This run uses the ASAP7 PDK with modified .lib files. The gates' delay, capacitance and power values were changed, so the results differ from those of the original ASAP7. The other PDK files (.lef, .gds, wire RC) are unchanged.

==> src/rtl/core_management_arbiter.sv <==
// Registered round-robin arbiter/sequencer between JTAG and Wishbone masters and the core management bus.
// Optional stall timeout enabled by defining CORE_MANAGEMENT_TIMEOUT_EN.
module core_management_arbiter #(
  parameter int unsigned TIMEOUT_CYCLES = 255
) (
  input  logic        clk,
  input  logic        rst,
  input  logic        jtag_req,
  input  logic        jtag_we,
  input  logic [3:0]  jtag_byteSelect,
  input  logic [19:0] jtag_address,
  input  logic [31:0] jtag_writeData,
  output logic        jtag_ack,
  output logic [31:0] jtag_readData,
  output logic        jtag_error,
  input  logic        wb_req,
  input  logic        wb_we,
  input  logic [3:0]  wb_byteSelect,
  input  logic [19:0] wb_address,
  input  logic [31:0] wb_writeData,
  output logic        wb_ack,
  output logic [31:0] wb_readData,
  output logic        wb_error,
  output logic        mgmt_writeEnable,
  output logic        mgmt_readEnable,
  output logic [3:0]  mgmt_byteSelect,
  output logic [19:0] mgmt_address,
  output logic [31:0] mgmt_writeData,
  input  logic [31:0] mgmt_readData,
  input  logic        mgmt_busy,
  output logic        lastGrant
);

  // state  | meaning
  // IDLE   | waiting for a request, arbitrates on entry
  // ACCESS | latched transaction driven onto the bus until not busy
  // DONE   | one-cycle ack to the grantee, lastGrant updated
  localparam logic [1:0] ST_IDLE   = 2'd0;
  localparam logic [1:0] ST_ACCESS = 2'd1;
  localparam logic [1:0] ST_DONE   = 2'd2;

  logic [1:0]  state_q, state_d;
  logic        grant_q, grant_d;   // 1 = Wishbone
  logic        last_q, last_d;
  logic        we_q, we_d;
  logic [3:0]  be_q, be_d;
  logic [19:0] addr_q, addr_d;
  logic [31:0] wdata_q, wdata_d;
  logic [31:0] jrd_q, jrd_d;
  logic [31:0] wrd_q, wrd_d;
  logic        win;

`ifdef CORE_MANAGEMENT_TIMEOUT_EN
  localparam logic [15:0] TO_LAST = 16'(TIMEOUT_CYCLES - 1);
  logic [15:0] cnt_q, cnt_d;
  logic        to_q, to_d;
`endif

  // Wishbone wins when alone, or on a tie when JTAG owned the last transaction.
  assign win = wb_req && (!jtag_req || !last_q);

  always_comb begin
    state_d = state_q;
    grant_d = grant_q;
    last_d  = last_q;
    we_d    = we_q;
    be_d    = be_q;
    addr_d  = addr_q;
    wdata_d = wdata_q;
    jrd_d   = jrd_q;
    wrd_d   = wrd_q;
`ifdef CORE_MANAGEMENT_TIMEOUT_EN
    cnt_d   = cnt_q;
    to_d    = to_q;
`endif
    case (state_q)
      ST_IDLE: begin
        if (jtag_req || wb_req) begin
          grant_d = win;
          we_d    = win ? wb_we           : jtag_we;
          be_d    = win ? wb_byteSelect   : jtag_byteSelect;
          addr_d  = win ? wb_address      : jtag_address;
          wdata_d = win ? wb_writeData    : jtag_writeData;
          state_d = ST_ACCESS;
        end
      end
      ST_ACCESS: begin
        if (!mgmt_busy) begin
          if (!we_q) begin
            if (grant_q) wrd_d = mgmt_readData;
            else         jrd_d = mgmt_readData;
          end
          state_d = ST_DONE;
        end
`ifdef CORE_MANAGEMENT_TIMEOUT_EN
        else if (cnt_q == TO_LAST) begin
          if (grant_q) wrd_d = 32'hFFFF_FFFF;
          else         jrd_d = 32'hFFFF_FFFF;
          to_d    = 1'b1;
          state_d = ST_DONE;
        end else begin
          cnt_d = cnt_q + 16'd1;
        end
`endif
      end
      ST_DONE: begin
        last_d  = grant_q;
        state_d = ST_IDLE;
`ifdef CORE_MANAGEMENT_TIMEOUT_EN
        cnt_d   = '0;
        to_d    = 1'b0;
`endif
      end
      default: state_d = ST_IDLE;
    endcase
  end

  always_ff @(posedge clk or negedge rst) begin
    if (!rst) begin
      state_q <= ST_IDLE;
      grant_q <= 1'b0;
      last_q  <= 1'b1;
      we_q    <= 1'b0;
      be_q    <= '0;
      addr_q  <= '0;
      wdata_q <= '0;
      jrd_q   <= '0;
      wrd_q   <= '0;
`ifdef CORE_MANAGEMENT_TIMEOUT_EN
      cnt_q   <= '0;
      to_q    <= 1'b0;
`endif
    end else begin
      state_q <= state_d;
      grant_q <= grant_d;
      last_q  <= last_d;
      we_q    <= we_d;
      be_q    <= be_d;
      addr_q  <= addr_d;
      wdata_q <= wdata_d;
      jrd_q   <= jrd_d;
      wrd_q   <= wrd_d;
`ifdef CORE_MANAGEMENT_TIMEOUT_EN
      cnt_q   <= cnt_d;
      to_q    <= to_d;
`endif
    end
  end

  logic in_access, in_done;
  assign in_access = (state_q == ST_ACCESS);
  assign in_done   = (state_q == ST_DONE);

  // Bus outputs depend only on registers, so reset drops them at once.
  assign mgmt_writeEnable = in_access &  we_q;
  assign mgmt_readEnable  = in_access & ~we_q;
  assign mgmt_byteSelect  = in_access ? be_q    : '0;
  assign mgmt_address     = in_access ? addr_q  : '0;
  assign mgmt_writeData   = in_access ? wdata_q : '0;

  assign jtag_ack      = in_done & ~grant_q;
  assign wb_ack        = in_done &  grant_q;
  assign jtag_readData = jrd_q;
  assign wb_readData   = wrd_q;
  assign lastGrant     = last_q;

`ifdef CORE_MANAGEMENT_TIMEOUT_EN
  assign jtag_error = in_done & to_q & ~grant_q;
  assign wb_error   = in_done & to_q &  grant_q;
`else
  assign jtag_error = 1'b0;
  assign wb_error   = 1'b0;
`endif

endmodule

==> config.mk <==
export PLATFORM = asap7
export DESIGN_NAME = core_management_arbiter
export DESIGN_NICKNAME = d
export VERILOG_FILES = /design/src/rtl/core_management_arbiter.sv
export SDC_FILE = /design/constraint.sdc
export NUM_CORES = 1
export LEC_CHECK = 0
export BC_NLDM_LIB_FILES = /design/modified/asap7sc7p5t_AO_RVT_FF_nldm_211120.lib /design/modified/asap7sc7p5t_INVBUF_RVT_FF_nldm_220122.lib /design/modified/asap7sc7p5t_OA_RVT_FF_nldm_211120.lib /design/modified/asap7sc7p5t_SIMPLE_RVT_FF_nldm_211120.lib /design/modified/asap7sc7p5t_SEQ_RVT_FF_nldm_220123.lib
export BUFFER_PORTS_ARGS = -buffer_cell BUFx2_ASAP7_75t_R
export CAP_MARGIN = 10
export CORE_MARGIN = 2.5
export CORE_UTILIZATION = 35
export CORNER = BC
export CTS_BUF_LIST = BUFx4_ASAP7_75t_R BUFx8_ASAP7_75t_R BUFx16f_ASAP7_75t_R
export DETAILED_ROUTE_END_ITERATION = 16
export PLACE_DENSITY_LB_ADDON = 0.12
export SLEW_MARGIN = 20
export SYNTH_ARGS = -nofsm -noshare
export SYNTH_HDL_FRONTEND = slang
export SYNTH_SLANG_ARGS = --single-unit
==> constraint.sdc <==
# times in ps, capacitances in fF
create_clock -name clk -period 551 [get_ports clk]
set_input_delay 110.2 -clock clk [delete_from_list [all_inputs] [get_ports clk]]
set_output_delay 110.2 -clock clk [all_outputs]
set_load 5 [all_outputs]
==> asap7_excerpts/config.mk <==
# From asap7/config.mk (excerpt)
# A value set with ?= is a default, which the design's own settings replace.
export DONT_USE_CELLS          = *x1p*_ASAP7* *xp*_ASAP7*
export DONT_USE_CELLS          += SDF* ICG*
export IO_PLACER_H             ?= M4
export IO_PLACER_V             ?= M5
export MIN_ROUTING_LAYER       ?= M2
export MIN_CLK_ROUTING_LAYER   ?= M4
export MAX_ROUTING_LAYER       ?= M7
==> asap7_excerpts/tech.lef <==
# From asap7/lef/asap7_tech_1x_201209.lef (excerpt)
LAYER M1
  TYPE ROUTING ;
  DIRECTION VERTICAL ;
  PITCH 0.036 ;
  WIDTH 0.018 ;
END M1
LAYER M2
  TYPE ROUTING ;
  DIRECTION HORIZONTAL ;
  WIDTH 0.018 ;
  PITCH 0.045 0.036 ;
END M2
LAYER M3
  TYPE ROUTING ;
  DIRECTION VERTICAL ;
  PITCH 0.036 ;
  WIDTH 0.018 ;
END M3
LAYER M4
  TYPE ROUTING ;
  DIRECTION HORIZONTAL ;
  PITCH 0.048 ;
  WIDTH 0.024 ;
END M4
LAYER M5
  TYPE ROUTING ;
  DIRECTION VERTICAL ;
  PITCH 0.048 ;
  WIDTH 0.024 ;
END M5
LAYER M6
  TYPE ROUTING ;
  DIRECTION HORIZONTAL ;
  PITCH 0.064 ;
  WIDTH 0.032 ;
END M6
LAYER M7
  TYPE ROUTING ;
  DIRECTION VERTICAL ;
  PITCH 0.064 ;
  WIDTH 0.032 ;
  TYPE ROUTING ;
  DIRECTION VERTICAL ;
END M7
# From asap7/lef/asap7sc7p5t_28_R_1x_220121a.lef (excerpt)
SITE asap7sc7p5t
  CLASS CORE ;
  SIZE 0.054 BY 0.270 ;
END asap7sc7p5t
==> asap7_excerpts/setRC.tcl <==
# From asap7/setRC.tcl (excerpt)
# kohm/um and fF/um, for estimates until the routed wires are extracted.
set_layer_rc -layer M2 -resistance 4.62311E-02 -capacitance 1.84542E-01
set_layer_rc -layer M3 -resistance 3.63251E-02 -capacitance 1.53955E-01
set_layer_rc -layer M4 -resistance 2.03083E-02 -capacitance 1.89434E-01
set_layer_rc -layer M5 -resistance 1.93005E-02 -capacitance 1.71593E-01
set_layer_rc -layer M6 -resistance 1.18619E-02 -capacitance 1.76146E-01
set_layer_rc -layer M7 -resistance 1.25311E-02 -capacitance 1.47030E-01
set_wire_rc -signal -resistance 3.23151E-02 -capacitance 1.73323E-01
set_wire_rc -clock -resistance 5.13971E-02 -capacitance 1.44549E-01
==> asap7_excerpts/modified/cells.lib <==
/* modified .lib (not the original values) */
/* An excerpt, not the whole library; the values are the modified ones that the flow read. Cells:
   for some kinds of gate, the type with the most total area after synthesis. Some cells of the
   worst setup path after synthesis are included. Some of that path's arcs have their delay table,
   with only the index points near the path's slews and loads. Further tables are examples, with
   their first few index points only. All files have the units and conditions of the first.
   Everything else is left out. */
/* /design/modified/asap7sc7p5t_AO_RVT_FF_nldm_211120.lib (modified) */
library (asap7sc7p5t_AO_RVT_FF_nldm_211120) {
  delay_model : table_lookup;
  capacitive_load_unit (1,ff);
  leakage_power_unit : "1pW";
  time_unit : "1ps";
  voltage_unit : "1V";
  nom_voltage : 0.77;
  lu_table_template (delay_template_7x7_x1) {
    variable_1 : input_net_transition;
    variable_2 : total_output_net_capacitance;
  }
  power_lut_template (power_template_7x7_x1) {
    variable_1 : input_transition_time;
    variable_2 : total_output_net_capacitance;
  }
  cell (AOI22x1_ASAP7_75t_R) {
    area : 0.1458;
    leakage_power () {
      value : 50.3082;
    }
    pin (Y) {
      direction : output;
      function : "(!A1 * !B1) + (!A1 * !B2) + (!A2 * !B1) + (!A2 * !B2)";
      timing () {
        related_pin : "A1";
        timing_sense : negative_unate;
        timing_type : combinational;
        cell_rise (delay_template_7x7_x1) {
          index_1 ("5, 10");
          index_2 ("0.72, 1.44");
          values ( \
            "8.31067, 10.0752", \
            "9.73273, 11.4887" \
          );
        }
      }
      internal_power () {
        related_pin : "B2";
        when : "(!A1 * !A2 * B1)";
        rise_power (power_template_7x7_x1) {
          index_1 ("5, 10, 20");
          index_2 ("0.72, 1.44");
          values ( \
            "0.646834, 0.655051", \
            "0.633857, 0.642308", \
            "0.625456, 0.629725" \
          );
        }
      }
    }
    pin (A1) {
      direction : input;
      capacitance : 1.73842;
    }
    pin (A2) {
      direction : input;
      capacitance : 1.93569;
    }
    pin (B1) {
      direction : input;
      capacitance : 1.59963;
    }
    pin (B2) {
      direction : input;
      capacitance : 1.81041;
    }
  }
}
/* /design/modified/asap7sc7p5t_INVBUF_RVT_FF_nldm_220122.lib (modified) */
library (asap7sc7p5t_INVBUF_RVT_FF_nldm_211120) {
  lu_table_template (delay_template_7x7_x1) {
    variable_1 : input_net_transition;
    variable_2 : total_output_net_capacitance;
  }
  cell (BUFx3_ASAP7_75t_R) {
    area : 0.08748;
    leakage_power () {
      value : 58.7093;
    }
    pin (Y) {
      direction : output;
      function : "A";
      timing () {
        related_pin : "A";
        timing_sense : positive_unate;
        timing_type : combinational;
        cell_rise (delay_template_7x7_x1) {
          index_1 ("20, 40");
          index_2 ("5.76, 11.52, 23.04");
          values ( \
            "17.3352, 21.8097, 30.554", \
            "20.4514, 25.0044, 33.7099" \
          );
        }
      }
    }
    pin (A) {
      direction : input;
      capacitance : 1.00559;
    }
  }
  cell (INVx1_ASAP7_75t_R) {
    area : 0.04374;
    leakage_power () {
      value : 16.3081;
    }
    pin (Y) {
      direction : output;
      function : "!A";
      timing () {
        related_pin : "A";
        timing_sense : negative_unate;
        timing_type : combinational;
        cell_fall (delay_template_7x7_x1) {
          index_1 ("40, 80, 160");
          index_2 ("2.88, 5.76, 11.52");
          values ( \
            "13.8338, 20.1649, 30.2711", \
            "17.7755, 26.3639, 39.2459", \
            "22.6905, 33.9243, 51.3844" \
          );
        }
      }
    }
    pin (A) {
      direction : input;
      capacitance : 0.923017;
    }
  }
}
/* /design/modified/asap7sc7p5t_OA_RVT_FF_nldm_211120.lib (modified) */
library (asap7sc7p5t_OA_RVT_FF_nldm_211120) {
  lu_table_template (delay_template_7x7_x1) {
    variable_1 : input_net_transition;
    variable_2 : total_output_net_capacitance;
  }
  cell (OA21x2_ASAP7_75t_R) {
    area : 0.10206;
    leakage_power () {
      value : 46.1733;
    }
    pin (Y) {
      direction : output;
      function : "(A1 * B) + (A2 * B)";
      timing () {
        related_pin : "A1";
        timing_sense : positive_unate;
        timing_type : combinational;
        cell_rise (delay_template_7x7_x1) {
          index_1 ("5, 10");
          index_2 ("1.44, 2.88, 5.76");
          values ( \
            "16.0957, 18.7, 23.1608", \
            "17.5997, 20.2046, 24.662" \
          );
        }
      }
    }
    pin (A1) {
      direction : input;
      capacitance : 0.77913;
    }
    pin (A2) {
      direction : input;
      capacitance : 0.817097;
    }
    pin (B) {
      direction : input;
      capacitance : 0.801764;
    }
  }
}
/* /design/modified/asap7sc7p5t_SIMPLE_RVT_FF_nldm_211120.lib (modified) */
library (asap7sc7p5t_SIMPLE_RVT_FF_nldm_250407) {
  lu_table_template (delay_template_7x7) {
    variable_1 : input_net_transition;
    variable_2 : total_output_net_capacitance;
  }
  power_lut_template (power_template_7x7) {
    variable_1 : input_transition_time;
    variable_2 : total_output_net_capacitance;
  }
  cell (AND3x1_ASAP7_75t_R) {
    area : 0.08748;
    cell_leakage_power : 34.8204;
    leakage_power () {
      value : 34.8204;
    }
    pin (Y) {
      direction : output;
      function : "(A * B * C)";
      timing () {
        related_pin : "A";
        timing_sense : positive_unate;
        timing_type : combinational;
        cell_rise (delay_template_7x7) {
          index_1 ("5, 10, 20");
          index_2 ("0.72, 1.44");
          values ( \
            "16.0344, 18.6404", \
            "17.3127, 19.9042", \
            "19.8466, 22.4517" \
          );
        }
      }
    }
    pin (A) {
      direction : input;
      capacitance : 0.77092;
    }
    pin (B) {
      direction : input;
      capacitance : 0.722687;
    }
    pin (C) {
      direction : input;
      capacitance : 0.761592;
    }
  }
  cell (NAND2x1_ASAP7_75t_R) {
    area : 0.08748;
    cell_leakage_power : 48.195;
    leakage_power () {
      value : 48.195;
    }
    pin (Y) {
      direction : output;
      function : "(!A) + (!B)";
      timing () {
        related_pin : "B";
        timing_sense : negative_unate;
        timing_type : combinational;
        cell_rise (delay_template_7x7) {
          index_1 ("5, 10, 20");
          index_2 ("2.88, 5.76");
          values ( \
            "14.6099, 23.7555", \
            "16.5293, 25.7391", \
            "20.5451, 29.7719" \
          );
        }
      }
      internal_power () {
        related_pin : "B";
        rise_power (power_template_7x7) {
          index_1 ("5, 10, 20");
          index_2 ("0.72, 1.44, 2.88");
          values ( \
            "0.204604, 0.223698, 0.241169", \
            "0.186611, 0.203177, 0.222446", \
            "0.18025, 0.19016, 0.203456" \
          );
        }
      }
    }
    pin (A) {
      direction : input;
      capacitance : 1.08977;
    }
    pin (B) {
      direction : input;
      capacitance : 1.09136;
    }
  }
  cell (NOR2x1_ASAP7_75t_R) {
    area : 0.08748;
    cell_leakage_power : 17.8904;
    leakage_power () {
      value : 17.8904;
    }
    pin (Y) {
      direction : output;
      function : "(!A * !B)";
      timing () {
        related_pin : "B";
        timing_sense : negative_unate;
        timing_type : combinational;
        cell_fall (delay_template_7x7) {
          index_1 ("20, 40, 80");
          index_2 ("2.88, 5.76, 11.52");
          values ( \
            "19.669, 28.3642, 45.3117", \
            "25.2093, 35.9782, 53.3992", \
            "32.5818, 46.8487, 68.617" \
          );
        }
      }
    }
    pin (A) {
      direction : input;
      capacitance : 1.19838;
    }
    pin (B) {
      direction : input;
      capacitance : 1.21461;
    }
  }
  cell (OR5x1_ASAP7_75t_R) {
    area : 0.11664;
    cell_leakage_power : 38.7212;
    leakage_power () {
      value : 38.7212;
    }
    pin (Y) {
      direction : output;
      function : "(A) + (B) + (C) + (D) + (E)";
      timing () {
        related_pin : "A";
        timing_sense : positive_unate;
        timing_type : combinational;
        cell_rise (delay_template_7x7) {
          index_1 ("5, 10");
          index_2 ("0.72, 1.44");
          values ( \
            "9.84944, 11.6092", \
            "11.0975, 12.857" \
          );
        }
      }
    }
    pin (A) {
      direction : input;
      capacitance : 0.828316;
    }
    pin (B) {
      direction : input;
      capacitance : 0.762818;
    }
    pin (C) {
      direction : input;
      capacitance : 0.759892;
    }
    pin (D) {
      direction : input;
      capacitance : 0.760485;
    }
    pin (E) {
      direction : input;
      capacitance : 0.820008;
    }
  }
  cell (TIEHIx1_ASAP7_75t_R) {
    area : 0.04374;
    cell_leakage_power : 0.56215;
    leakage_power () {
      value : 0.56215;
    }
    pin (H) {
      direction : output;
      function : "1";
    }
  }
}
/* /design/modified/asap7sc7p5t_SEQ_RVT_FF_nldm_220123.lib (modified) */
library (asap7sc7p5t_SEQ_RVT_FF_nldm_220123) {
  lu_table_template (delay_template_7x7) {
    variable_1 : input_net_transition;
    variable_2 : total_output_net_capacitance;
  }
  power_lut_template (passive_power_template_7x1) {
    variable_1 : input_transition_time;
  }
  cell (DFFASRHQNx1_ASAP7_75t_R) {
    area : 0.37908;
    leakage_power () {
      value : 137.283;
    }
    pin (QN) {
      direction : output;
      function : "IQN";
      timing () {
        related_pin : "CLK";
        timing_sense : non_unate;
        timing_type : rising_edge;
        cell_rise (delay_template_7x7) {
          index_1 ("5, 10, 20");
          index_2 ("1.44, 2.88, 5.76");
          values ( \
            "47.7614, 54.6404, 66.0604", \
            "49.5612, 56.4434, 67.8611", \
            "52.7569, 59.6385, 71.0597" \
          );
        }
      }
    }
    pin (CLK) {
      direction : input;
      capacitance : 0.518247;
      internal_power () {
        when : "(!D * !RESETN * !SETN * !QN)";
        rise_power (passive_power_template_7x1) {
          index_1 ("5, 10");
          values ( \
            "0.277635, 0.273618" \
          );
        }
      }
    }
    pin (D) {
      direction : input;
      capacitance : 0.642132;
    }
    pin (RESETN) {
      direction : input;
      capacitance : 0.826996;
    }
    pin (SETN) {
      direction : input;
      capacitance : 1.19939;
    }
    ff (IQN,IQNN) {
      clear : "!SETN";
      clocked_on : "CLK";
      next_state : "!D";
      preset : "!RESETN";
    }
  }
}
# results with the modified .lib
After elaboration in Yosys (flattened, before gate mapping)

Cells that the tools add are included.
Widths: inputs -> output; s select.

Equality and inequality tests: 4
Mux-type cells: 10
Bitwise logic cells: 7
Reduce and logical (&&, ||, !) cells: 10

Operator list:

| kind               | count |
|---|---|
| $mux 32            | 2 |
| $mux 20            | 2 |
| $mux 4             | 2 |
| $reduce_and 4->1   | 2 |
| $and 1x1->1        | 4 |
| $mux 2             | 2 |
| $ne 2x2->1 const B | 2 |
| $pmux 2 s2         | 1 |
| $reduce_and 2->1   | 2 |
| $not 1->1          | 3 |
| $eq 2x1->1 const B | 1 |
| $eq 2x2->1 const B | 1 |
| $logic_not 1->1    | 2 |
| $logic_not 2->1    | 1 |
| $logic_or 1x1->1   | 2 |
| $logic_and 1x1->1  | 1 |
| $mux 1             | 1 |

Bits in registers: 125
Input bits: 151
Output and inout port bits: 127
Word-level logic and storage cells: 40

Longest topological paths before layout

Word-level depth: 4
Gate-level depth with buffers: 7
Mapped depth without buffers: 4

Least setup slack after synthesis

No wires, ideal clock.

Kind: reg2out
Start point: register state_q[0]
End point: output mgmt_writeData[11]
Arrival: 172.1 ps
Slack: 268.7 ps
Stages on the path, launching flop included: 6
Cells stage by stage: DFFASRHQNx1 > INVx1 > NAND2x1 > BUFx3 > BUFx3 > NOR2x1

Longest elaborated chain between the ends: 2

Ends and longest elaborated chain:

| element                | RTL line | source |
|---|---|---|
| from (decl)            | 42       | `logic [1:0] state_q, state_d;` |
| from (signal assigned) | 134      | `state_q <= state_d;` |
| $eq 2x1->1             | 151      | `assign in_access = (state_q == ST_ACCESS);` |
| $mux 32                | 159      | `assign mgmt_writeData = in_access ? wdata_q : '0;` |
| to (decl)              | 28       | `output logic [31:0] mgmt_writeData,` |

No other way between the ends.

Worst setup path in the final report

Start point: register state_q[0]
End point: output mgmt_writeData[18]

The elaborated chain is that of the path after synthesis.

Use of the excerpt's cells after synthesis

Cells by type:

| cell type                     | count | area of all instances (um^2) |
|---|---|---|
| DFFASRHQNx1                   | 125   | 47.385 |
| NAND2x1                       | 121   | 10.585 |
| AOI22x1                       | 56    | 8.165 |
| OA21x2                        | 67    | 6.838 |
| NOR2x1                        | 58    | 5.074 |
| INVx1                         | 71    | 3.106 |
| BUFx3                         | 18    | 1.575 |
| AND3x1                        | 4     | 0.350 |
| OR5x1                         | 2     | 0.233 |
| TIEHIx1                       | 1     | 0.044 |
| types not in the excerpt (10) | 96    | 10.891 |
| total                         | 619   | 94.245 |

Cell delays on the worst setup path before layout

No wires, ideal clock.

Kind: reg2out
Launch clock arrival: 0.0 ps

Arcs:

| cell type   | timing arc | transitions | slew at the input (ps) | fanout | load capacitance (fF) | cell delay (ps) | output arrival (ps) |
|---|---|---|---|---|---|---|---|
| DFFASRHQNx1 | CLK->QN    | rise->rise  | 0.0                    | 6      | 4.61                  | 59.7            | 59.7 |
| INVx1       | A->Y       | rise->fall  | 44.0                   | 4      | 3.40                  | 15.4            | 75.1 |
| NAND2x1     | B->Y       | fall->rise  | 19.3                   | 4      | 3.52                  | 22.3            | 97.4 |
| BUFx3       | A->Y       | rise->rise  | 39.2                   | 10     | 11.44                 | 24.8            | 122.2 |
| BUFx3       | A->Y       | rise->rise  | 22.4                   | 10     | 12.15                 | 22.7            | 144.9 |
| NOR2x1      | B->Y       | rise->fall  | 23.3                   | 1      | 5.00                  | 27.2            | 172.1 |

Arrival: 172.1 ps
Data required time: 440.8 ps
Slack: 268.7 ps

# results with the modified .lib
==> run summary <==
The net total in the final layout is between 1000 and 1500. The average instance area after synthesis is 0.152 µm². The maximum number of pins on one net before global-route repair is ~110. The residual overflow from global routing is 0.

The number of ports placed on the die boundary came out at 278. The via count of the first global-routing pass was 6543. Synthesis inferred about 130 register bits. The length of the first detailed-routing pass in iterations came out at 2.

Max-cap violations in this run came to 0. STA puts the critical path data arrival time at 338 ps. The sequential share of the synthesized area came out at 50.3%. Following the worst setup path forward leads to its endpoint at mgmt_writeData[18].

The critical path starts at state_q[0]$_DFFE_PN0P_. Excluding fillers, the count of instances in the completed layout stands at 1133. Summing all placed instances gives a cell area of roughly 120 µm².

The repair_antennas step left the layout with diodes totalling 0. Buffers added to address setup during post-CTS repair amount to 0. The most used flip-flop cell after synthesis is DFFASRHQNx1_ASAP7_75t_R. In this run the critical register-to-register path is launched from state_q[1]$_DFFE_PN0P_. The maximum fanout count along the critical path is 35.

The number of remaining DRC errors came out at 0. The shortest period the worst path allows came out at 449 ps. For flop-to-flop paths, the worst setup slack is 266 ps. The quantity of gates resized following cts came out at 0. The summed negative setup slack over all endpoints is 0 ps. The final-report hold violation count is 0. Before CTS, the worst setup slack after placement is 198 ps. Once detail routing completed, the nets flagged for antenna violations numbered 0.

The number of clock sinks is 125. The layout has 1450 filler cells. The largest total area in the synthesized netlist belongs to DFFASRHQNx1_ASAP7_75t_R.

After Yosys synthesis, full adders, half adders and majority gates account for 0% of the synthesized area. The run finished with clean final reports. Setup repair after global routing left no endpoint under its margin. The wire length the detailed router placed on M2 is 941 µm. For the worst-skew pair, the clock arrives at the later sink with an insertion delay of 78 ps. The floorplan die area is 458 µm². Once layout is done, the placed cells without fillers occupy 127 µm².

The xor/xnor share of the synthesized area came out at 0%. The min-delay analysis places its worst path in the category in -> async. STA classifies the critical path endpoint as an output port. The area of the core came out at about 270 µm². Across all setup checks in the final design, the least slack found is about 100 ps. The depth of the most critical reg-to-reg path came out at 4.

The growth of design area from synthesis to finish is 34.6%. The maximum clock insertion buffer count is 2. The weighted congestion at the end of routability-driven global placement came out at 0.527. By area, the combinational part of the netlist is dominated by compound AO/OA/AOI/OAI gates. The cell area after synthesis is 94.2 µm². The worst-case headroom to the max-slew limit came out at between 20% and 30%. The number of buffers added by the clock tree synthesis step is 17. The proportion of register bits with asynchronous set or reset after synthesis is 100%. The clock slew at the register clock pins of the worst setup and hold paths came out at about 11 ps. The quantity of hold-fixing buffers added after cts is 0. Measured along the y axis, the die boundary spans around 21 µm.

The root buffer cell chosen for the clock tree is BUFx4_ASAP7_75t_R. Static timing analysis puts the maximum clock frequency at around 2200 MHz. The average vias per placed instance came out at 6.27. STA classifies the critical path startpoint as a register.

The clock tree skew after final layout came out at 4.93 ps. The number of placement rows came out at 60. The initial cell density of the core came out at 35.6%.

By area the synthesized netlist is led by DFFASRHQNx1_ASAP7_75t_R, NAND2x1_ASAP7_75t_R, AOI22x1_ASAP7_75t_R, OA21x2_ASAP7_75t_R, AOI21x1_ASAP7_75t_R. The total M3 wirelength after detailed routing is 1080 µm. Global routing consumed, over all layers together, 7.21% of the routing resources. The maximum vdd drop came out at 6220 µV. The M4 wire length is between 400 and 500 µm. The number of instances in the synthesized netlist came out at approximately 620. Wires add up to 2790 µm. The wire length of the first global-routing pass is just over 4000 µm.

The overall die width is around 21 µm. The number of endpoints failing setup at the final stage came out at 0. The number of buffers inserted by port buffering is between 200 and 300. The final HPWL from detailed placement is between 2000 and 2500 µm. The power density over cell area came out at 18600 mW/mm². The detailed router's first-iteration violation count is 168. The reg-to-reg critical path endpoint is wb_readData[23]$_DFFE_PN0P_. The worst setup path is of the reg -> out kind.

The placed instance count came out at roughly 1100. The final-report max-slew violation count came out at 0. The actual transition at the worst max-transition pin is 229 ps.

The total via count after detailed routing is 7104. Synthesis instantiated 20 different standard cells from the library. After detailed routing, the average wire length per cell comes to 2.46 µm.

The ratio of final minimum period to clock period is between 80% and 90%. TritonCTS built the clock tree. After synthesis, the largest area contributor takes up between 50% and 60% of total cell area. The top layer used by detailed routing is M5. Summing the areas of all and, or, nand and nor instances in the mapped netlist gives 17.5% of the synthesized area.

For this run, the number of Yosys warnings is 1. The leakage dissipation came out at 33.6 nW. The data required time of the critical path came out at 441 ps.

In the final layout, the share of cells above drive strength 1 is between 30 and 40%. The area fraction in compound gates after synthesis is approximately a quarter. The total number of H-tree levels came out at 4.
## how the worst min path moves through the flow
stage	from	slack [ps]	to	cells past startpoint
6_report	rst	28	wb_readData[19]$_DFFE_PN0P_	1
5_1_grt	rst	27	wb_readData[19]$_DFFE_PN0P_	1
4_1_cts	rst	29	jtag_readData[2]$_DFFE_PN0P_	1
3_5_place_dp	addr_q[8]$_DFFE_PN0P_	48	addr_q[8]$_DFFE_PN0P_	1
3_3_place_gp	be_q[3]$_DFFE_PN0P_	48	be_q[3]$_DFFE_PN0P_	1
2_1_floorplan	wdata_q[21]$_DFFE_PN0P_	46	wdata_q[21]$_DFFE_PN0P_	1
## state kept, by name, summed over array words and instances, names as in the netlist
signal,count
jtag_readData,32
be_q,4
we_q,1
wdata_q,32
addr_q,20
grant_q,1
state_q,2
lastGrant,1
wb_readData,32
## metal layers
metal | vias to the layer above | GRT usage [%]
M1 | 2634 | -
M2 | 3815 | 14.0
M3 | 458 | 11.5
M4 | 197 | 5.88
M5 | 0 | 4.91
M6 | 0 | 0
M7 | - | 0
## power by group
group	leakage (nW)	internal [mW]	switching, mW
clock	2.90	0.261	0.213
sequential	11.1	0.504	0.171
combinational	19.6	0.423	0.792
## layout make-up
type                    count  area, µm²  area share (%)
clock buffers              19       5.58            4.40
clock inverters            13       1.06           0.839
inverters                  71       3.11            2.45
multi-input cells         373       38.8            30.6
flip-flops and latches    125       47.4            37.4
well taps                 120       3.50            2.76
tie cells                 127       5.55            4.38
repair buffers            285       21.9            17.2
## worst max-delay path, stage by stage, from the launching register on
cell                     delay, ps
DFFASRHQNx1_ASAP7_75t_R         65
INVx1_ASAP7_75t_R               19
NAND2x2_ASAP7_75t_R             65
BUFx6f_ASAP7_75t_R              28
NOR2x1_ASAP7_75t_R              22
BUFx2_ASAP7_75t_R               22
## cells by family after synthesis
kind of cell	after synthesis
AND/OR/NAND/NOR	188
flip-flops	125
other	2
buffers and inverters	119
AO/OA/AOI/OAI	185
## cells in the mapped netlist (4+ instances only)
master / n
NAND2x1_ASAP7_75t_R: 121
BUFx2_ASAP7_75t_R: 14
BUFx3_ASAP7_75t_R: 18
DFFASRHQNx1_ASAP7_75t_R: 125
NOR2x1_ASAP7_75t_R: 58
AOI21x1_ASAP7_75t_R: 56
BUFx6f_ASAP7_75t_R: 8
INVx1_ASAP7_75t_R: 71
AND3x1_ASAP7_75t_R: 4
BUFx4f_ASAP7_75t_R: 6
AOI22x1_ASAP7_75t_R: 56
OA21x2_ASAP7_75t_R: 67
## placed cells by master, fill, tap and decap left out, drive strengths merged
cell	count
NAND2	121
NOR2	58
OAI21	2
AO21	3
DFFASRHQN	125
OA21	67
TIELO	2
INV	84
OA22	1
AND2	3
BUF	304
AOI21	56
TIEHI	125
OR5	2
AOI22	56
AND3	4
## metrics by stage
step / power, mW / hold slack, ps / utilization [%]
final: 2.36 / 28.5 / 47.8
after global routing: 2.45 / 27.5 / 47.8
after CTS: 2.37 / 28.7 / 47.5
after detailed placement: 1.89 / 47.9 / 45.0
after global placement: 1.89 / 47.9 / 45.0
after floorplan: 1.62 / 46.4 / -
(Power assumes the default switching activity.)
